===== config.mk =====
export PLATFORM = ihp-sg13g2
export DESIGN_NAME = pool_layer_scheduler
export DESIGN_NICKNAME = d
export VERILOG_FILES = /design/src/rtl/pool_layer_scheduler.sv
export SDC_FILE = /design/constraint.sdc
export NUM_CORES = 1
export LEC_CHECK = 0
export ABC_AREA = 0
export BUFFER_PORTS_ARGS = -buffer_cell sg13g2_buf_2
export CAP_MARGIN = 40
export CORE_ASPECT_RATIO = 0.8
export CORE_MARGIN = 17
export CORE_UTILIZATION = 58
export DETAILED_ROUTE_END_ITERATION = 10
export GPL_TIMING_DRIVEN = 0
export HOLD_SLACK_MARGIN = 0.06
export PLACE_DENSITY = 0.89
export SETUP_SLACK_MARGIN = 0.4
export SYNTH_ARGS = -nofsm -noshare
export SYNTH_HDL_FRONTEND = slang
export SYNTH_SLANG_ARGS = --single-unit
export TNS_END_PERCENT = 1

===== constraint.sdc =====
create_clock -name clk -period 1.74 [get_ports clk]
set_clock_uncertainty 0.1 [all_clocks]
set_input_delay 0.174 -clock clk [delete_from_list [all_inputs] [get_ports clk]]
set_output_delay 0.174 -clock clk [all_outputs]
set_load 0.005 [all_outputs]

===== src/rtl/pool_layer_scheduler.sv =====
// Layer sequencer for the 2x2 max-pooling engine.
// Walks channel groups: load, start, count saves, check.
module pool_layer_scheduler #(
  parameter int unsigned NUM_GROUPS     = 4,
  parameter int unsigned POOL_WIDTH     = 16,
  parameter int unsigned TIMEOUT_CYCLES = 1024
) (
  input  logic        clk,
  input  logic        rst,
  input  logic        start,
  output logic        load_req,
  input  logic        load_done,
  output logic [15:0] group_sel,
  output logic        pool_start,
  input  logic        pool_save_enable,
  input  logic        pool_done,
  output logic        busy,
  output logic        layer_done,
  output logic        err_count,
  output logic        err_timeout,
  output logic [15:0] save_total
);

  localparam int unsigned WD_W =
    (TIMEOUT_CYCLES > 1) ? $clog2(TIMEOUT_CYCLES) : 1;

  localparam logic [WD_W-1:0] WD_LAST =
    WD_W'(TIMEOUT_CYCLES - 1);

  localparam logic [31:0] EXP_SAVES =
    32'((POOL_WIDTH / 2) * (POOL_WIDTH / 2));

  localparam logic [15:0] LAST_GROUP =
    16'(NUM_GROUPS - 1);

  typedef enum logic [2:0] {
    IDLE,
    LOAD,
    START,
    RUN,
    CHECK,
    DONE
  } state_t;

  state_t          state;
  logic [WD_W-1:0] watchdog;

  // Handshake outputs decode the state register only
  assign load_req   = (state == LOAD);
  assign pool_start = (state == START);
  assign busy       = (state != IDLE);
  assign layer_done = (state == DONE);

  always_ff @(posedge clk) begin
    if (rst) begin
      state       <= IDLE;
      group_sel   <= '0;
      err_count   <= 1'b0;
      err_timeout <= 1'b0;
      save_total  <= '0;
      watchdog    <= '0;
    end else begin
      unique case (state)
        IDLE: begin
          if (start) begin
            state       <= LOAD;
            group_sel   <= '0;
            err_count   <= 1'b0;
            err_timeout <= 1'b0;
            save_total  <= '0;
          end
        end
        LOAD: begin
          if (load_done) state <= START;
        end
        START: begin
          save_total <= '0;
          watchdog   <= '0;
          state      <= RUN;
        end
        RUN: begin
          if (pool_save_enable &&
              save_total != 16'hFFFF)
            save_total <= save_total + 16'd1;
          watchdog <= watchdog + WD_W'(1);
          // A done on the last allowed cycle beats the hang
          if (pool_done) begin
            state <= CHECK;
          end else if (watchdog == WD_LAST) begin
            err_timeout <= 1'b1;
            state       <= DONE;
          end
        end
        CHECK: begin
          if ({16'd0, save_total} != EXP_SAVES)
            err_count <= 1'b1;
          if (group_sel == LAST_GROUP) begin
            state <= DONE;
          end else begin
            group_sel <= group_sel + 16'd1;
            state     <= LOAD;
          end
        end
        DONE: begin
          state <= IDLE;
        end
        default: begin
          state <= IDLE;
        end
      endcase
    end
  end

endmodule


## Yosys cells after proc, flatten, opt, wreduce, memory -nomap -nowiden

Cells that the tools add are included.

- Input port bits: 6
- Output and inout bits: 38
- Bits in registers: 47
- Word-level logic and storage cells: 56

- Muxes and demuxes: 18
- Add/subtract/negate cells: 3
- Eq/ne operators: 17
- Reductions and logical operators: 12

Operators with widths:

| cell | count |
|---|---|
| $mux W16 | 3 |
| $pmux W16 S3 | 1 |
| $add A16 B1 Y16 const B | 2 |
| $pmux W16 S2 | 1 |
| $pmux W10 S2 | 1 |
| $eq A16 B2 Y1 const B | 1 |
| $ne A16 B16 Y1 const B | 1 |
| $ne A16 B7 Y1 const B | 1 |
| $mux W3 | 5 |
| $pmux W3 S5 | 1 |
| $ne A2 B2 Y1 const B | 6 |
| $reduce_and A3 Y1 | 4 |
| $add A10 B1 Y10 const B | 1 |
| $eq A10 B10 Y1 const B | 1 |
| $eq A3 B2 Y1 const B | 2 |
| $eq A3 B3 Y1 const B | 2 |
| $reduce_bool A2 Y1 | 3 |
| $reduce_bool A3 Y1 | 2 |
| $mux W1 | 4 |
| $pmux W1 S2 | 2 |
| $reduce_and A4 Y1 | 1 |
| $eq A3 B1 Y1 const B | 1 |
| $logic_not A3 Y1 | 1 |
| $ne A3 B3 Y1 const B | 1 |
| 2 further kinds | 2 |

## Logic depth before layout (Yosys ltp)

- Depth after elaboration: 4
- Gate-level depth with buffers: 7
- Gate-level depth less buffers: 5

## Worst setup path before layout

Ideal clock, no wire load.

- Path type: reg2reg
- Start: reg save_total[2]
- End: reg save_total[12]
- Period minus slack after synthesis: 1.408 ns
- Data required time: 1.523 ns
- Data arrival time: 1.191 ns
- Slack: 0.332 ns
- Setup time: 0.117 ns
- Cell stages (with the launch flop): 6
- Buffers on the path: 0
- Cell sequence: dfrbpq_1 nand4_1 or2_1 nor4_2 or2_2 a21o_1

- Word-level cells in the longest chain between the ends: 4
- Elaborated cells between the ends (all ways): 7
- Those cells by class: 1 x add/sub; 2 x eq/ne; 2 x mux; 2 x reduce/logical

RTL lines:

| element | RTL line | RTL |
|---|---|---|
| from (decl) | 21 | `output logic [15:0] save_total` |
| from (signal assigned) | 84 | `save_total <= save_total + 16'd1;` |
| branches (longest 4 deep; another with $add A16 B1 Y16) | n/a |  |

Parallel ways; which one is timed is not known. The select of a mux whose other input is x is not followed.
A chain may end at the register's enable or synchronous reset.

## Worst setup path after layout

Ends and elaborated chain as after synthesis.

==> out/qor.yml <==
die:
  die_area_um2: 16600
  coreArea_um2: 8340
  die_w_um: 140
  boundaryPins: 44
  start_util: 0.622
  die_h_um: 119
  n_tap_cell: 0
  row_count: 21
critical_path:
  crit_cells: 8
  endpoint: "save_total[12]$_SDFFE_PP0P_"
  timing.critical_path.from_type: "flop"
  r2r_setup_slack_ns: 0.30
  cp_max_fo: 8
  r2r_end: "save_total[12]$_SDFFE_PP0P_"
  cp_slowest_cell: "dfrbpq_2"
  path_cells: "nand4_1 > buf_2 > buf_1 > nor4_2 > buf_1 > and2_1 > o21ai_1 > a21o_1"
  crit_path_end_kind: "flop"
  critical_path.startpoint: "save_total[2]$_SDFFE_PP0P_"
  cp.required_ns: 1.77
  worst-r2r-cell-count: 8
  path_buf_inv: 3
  cp_top_family: "simple AND/OR/NAND/NOR gates"
  critPathMostFrequentCell: "buf_1"
  cpPeakStageDelay_ns: 0.23
  crit_arrival_ns: 1.47
  rr_startpoint: "save_total[2]$_SDFFE_PP0P_"
  critPathKind: "reg2reg"
yosys:
  ys_warn_count: 1
  synthFlopType: "dfrbpq_1"
  netlist_instances: 358
  synth.avg_cell_area_um2: 14.5
  yosysUniqueCellTypes: 36
  seq_area_frac_synth: 0.443
  synth_area_um2: 5190
  synth_seq_cells: 47
sta:
  fmax_mhz: 693
  slew_viol_final: 0
  final.setup.tns_ns: 0
  holdWs_ns: 0.0838
  final_hold_viol_count: 0
  finalCritPeriodShare: 0.829
  rsz0062_at_grt: "yes"
  setup_ws_ns: 0.298
  slew_headroom: 0.887
  setup_viol: 0
  tightest_slew_ns: 0.284
  fin_crit_ns: 1.44
  drv_fanout: 0
clock_network:
  cts-root-buf: "buf_4"
  clock_sinks: 47
  cts_tree: "built"
  clk_path_buf_depth: 2
  cts_max_level: 3
  clock_latency_ns: 0.24
  path_clk_slew_ns: 0.05
  numCtsBuffers: 9
drt:
  vias: 3171
  wl_per_cell_um: 23.9
  totalWireLength_um: 12200
  drt_first_pass_iters: 4
  vias_per_cell: 6.21
  drtIter0Drc: 294
  ant_nets: 0
  drcViolationCount: 0
placement:
  place_congestion: 0.474
  io_buffers: 43
  post-place-cells: 462
  place_ws_ns: 0.134
  dp_hpwl_um: 8430
worst_hold_path:
  holdCritStartpoint: "start"
  hp-class: "in2reg"
layout:
  fin_nets: 512
  n_antenna_cell: 0
  fillerInstances: 334
  final_cells: 511
  mostFrequentLayoutCell: "buf_2"
  drive_gt1_frac: 0.200
  final_cell_mix: "53 x buf_2, 47 x tiehi, 43 x buf_1"
  syn_to_final_growth_pct: 28.4
pwr:
  ir_worst_vdd_uv: 2920
  power_density_nw_per_um2: 319
  p_leak_nw: 147
global_route:
  grt_usage: 0.0935
  grt_max_degree: 9
  grt_pass1_wl_um: 18000
  gr-total-overflow: 0
  first_global_vias: 2919
  antenna_found_initial: 0
run_status:
  outcome: "finished, final reports clean"
run:
  maxCapViolations: 0
-- where the power goes --
| group | total, mW | internal (mW) | switching [mW] |
|---|---|---|---|
| Combinational | 0.171 | 0.0614 | 0.110 |
| Sequential | 1.49 | 1.48 | 0.00991 |
| Clock | 0.472 | 0.230 | 0.241 |
| Total | 2.13 | 1.77 | 0.361 |
-- worst reg2reg max path, stage delays in order, from the launching register on --
cell and delay [ns]:
dfrbpq_2 0.23, nand4_1 0.10, buf_2 0.12, buf_1 0.12, nor4_2 0.21, buf_1 0.16
and2_1 0.12, o21ai_1 0.06, a21o_1 0.11
-- synth_stat cells, types with 11 or more instances --
library cell / n / area [um2]
nand4_1: 18 / 196
nor2_1: 35 / 254
dfrbpq_1: 47 / 2300
nand3_1: 21 / 191
a21oi_1: 33 / 299
nand2_1: 32 / 232
a21o_1: 11 / 140
o21ai_1: 29 / 263
nor3_1: 21 / 191
inv_1: 24 / 131
nor4_1: 11 / 120
-- per-stage QoR --
stage               instance area, um2  power (mW)   util
floorplan                         5530        1.60      -
global placement                  5920        1.65  0.710
detailed placement                6030        1.66  0.723
CTS                               6410        2.13  0.769
global route                      6670        2.20  0.799
finish                            6670        2.13  0.799
-- metal layers --
| layer | up-vias | global-route usage | routed length (um) |
|---|---|---|---|
| Metal5 | - | 0 | 0 |
| Metal4 | 0 | 0.00678 | 1160 |
| Metal3 | 202 | 0.139 | 4870 |
| Metal2 | 1387 | 0.243 | 6160 |
| Metal1 | 1582 | - | - |
-- worst min-delay path by stage --
stage                               endpoint  slack (ns)  depth (start not counted)
finish                 state[0]$_SDFFE_PP0P_        0.08                          3
global route           state[0]$_SDFFE_PP0P_        0.07                          3
CTS                    state[0]$_SDFFE_PP0P_        0.08                          3
detailed placement  watchdog[7]$_SDFFE_PP0P_        0.22                          2
global placement    err_timeout$_SDFFE_PP0P_        0.20                          2
floorplan           err_timeout$_SDFFE_PP0P_        0.16                          1
-- cell families (layout without fill, tap and decap cells) --
group	Yosys count	after routing	synth area share
AOI/OAI and AO/OA	87	87	0.167
xor gates and xnor gates	3	3	0.00839
buffers and inverters	38	145	0.0493
DFF	47	47	0.443
muxes	3	3	0.0105
other	1	47	0.00140
and+or+nand+nor	179	179	0.320
-- state kept, by name, summed over array words and instances, names as in the netlist --
register / count
watchdog: 10
save_total: 16
err_count: 1
group_sel: 16
err_timeout: 1
state: 3
-- area by class of cell --
class	count	area, um2	share of cell area
Multi-Input combinational cell	272	2710	0.407
Inverter	26	145	0.0218
Sequential cell	47	2320	0.347
Tie cell	47	341	0.0511
Timing Repair Buffer	91	855	0.128
Clock inverter	1	5.44	0.000816
Clock buffer	15	174	0.0261
Buffer	12	118	0.0177
-- timing repair --
| item | in CTS | in global routing |
|---|---|---|
| setup endpoints to repair | 34 | 45 |
| hold buffers | 4 | 0 |
| setup buffers | 7 | 22 |
| hold endpoints to repair | 3 | 0 |
| resized for setup | 19 | 17 |
| pin swaps | 5 | 10 |
Note: power is estimated with default switching activity, not from simulation.
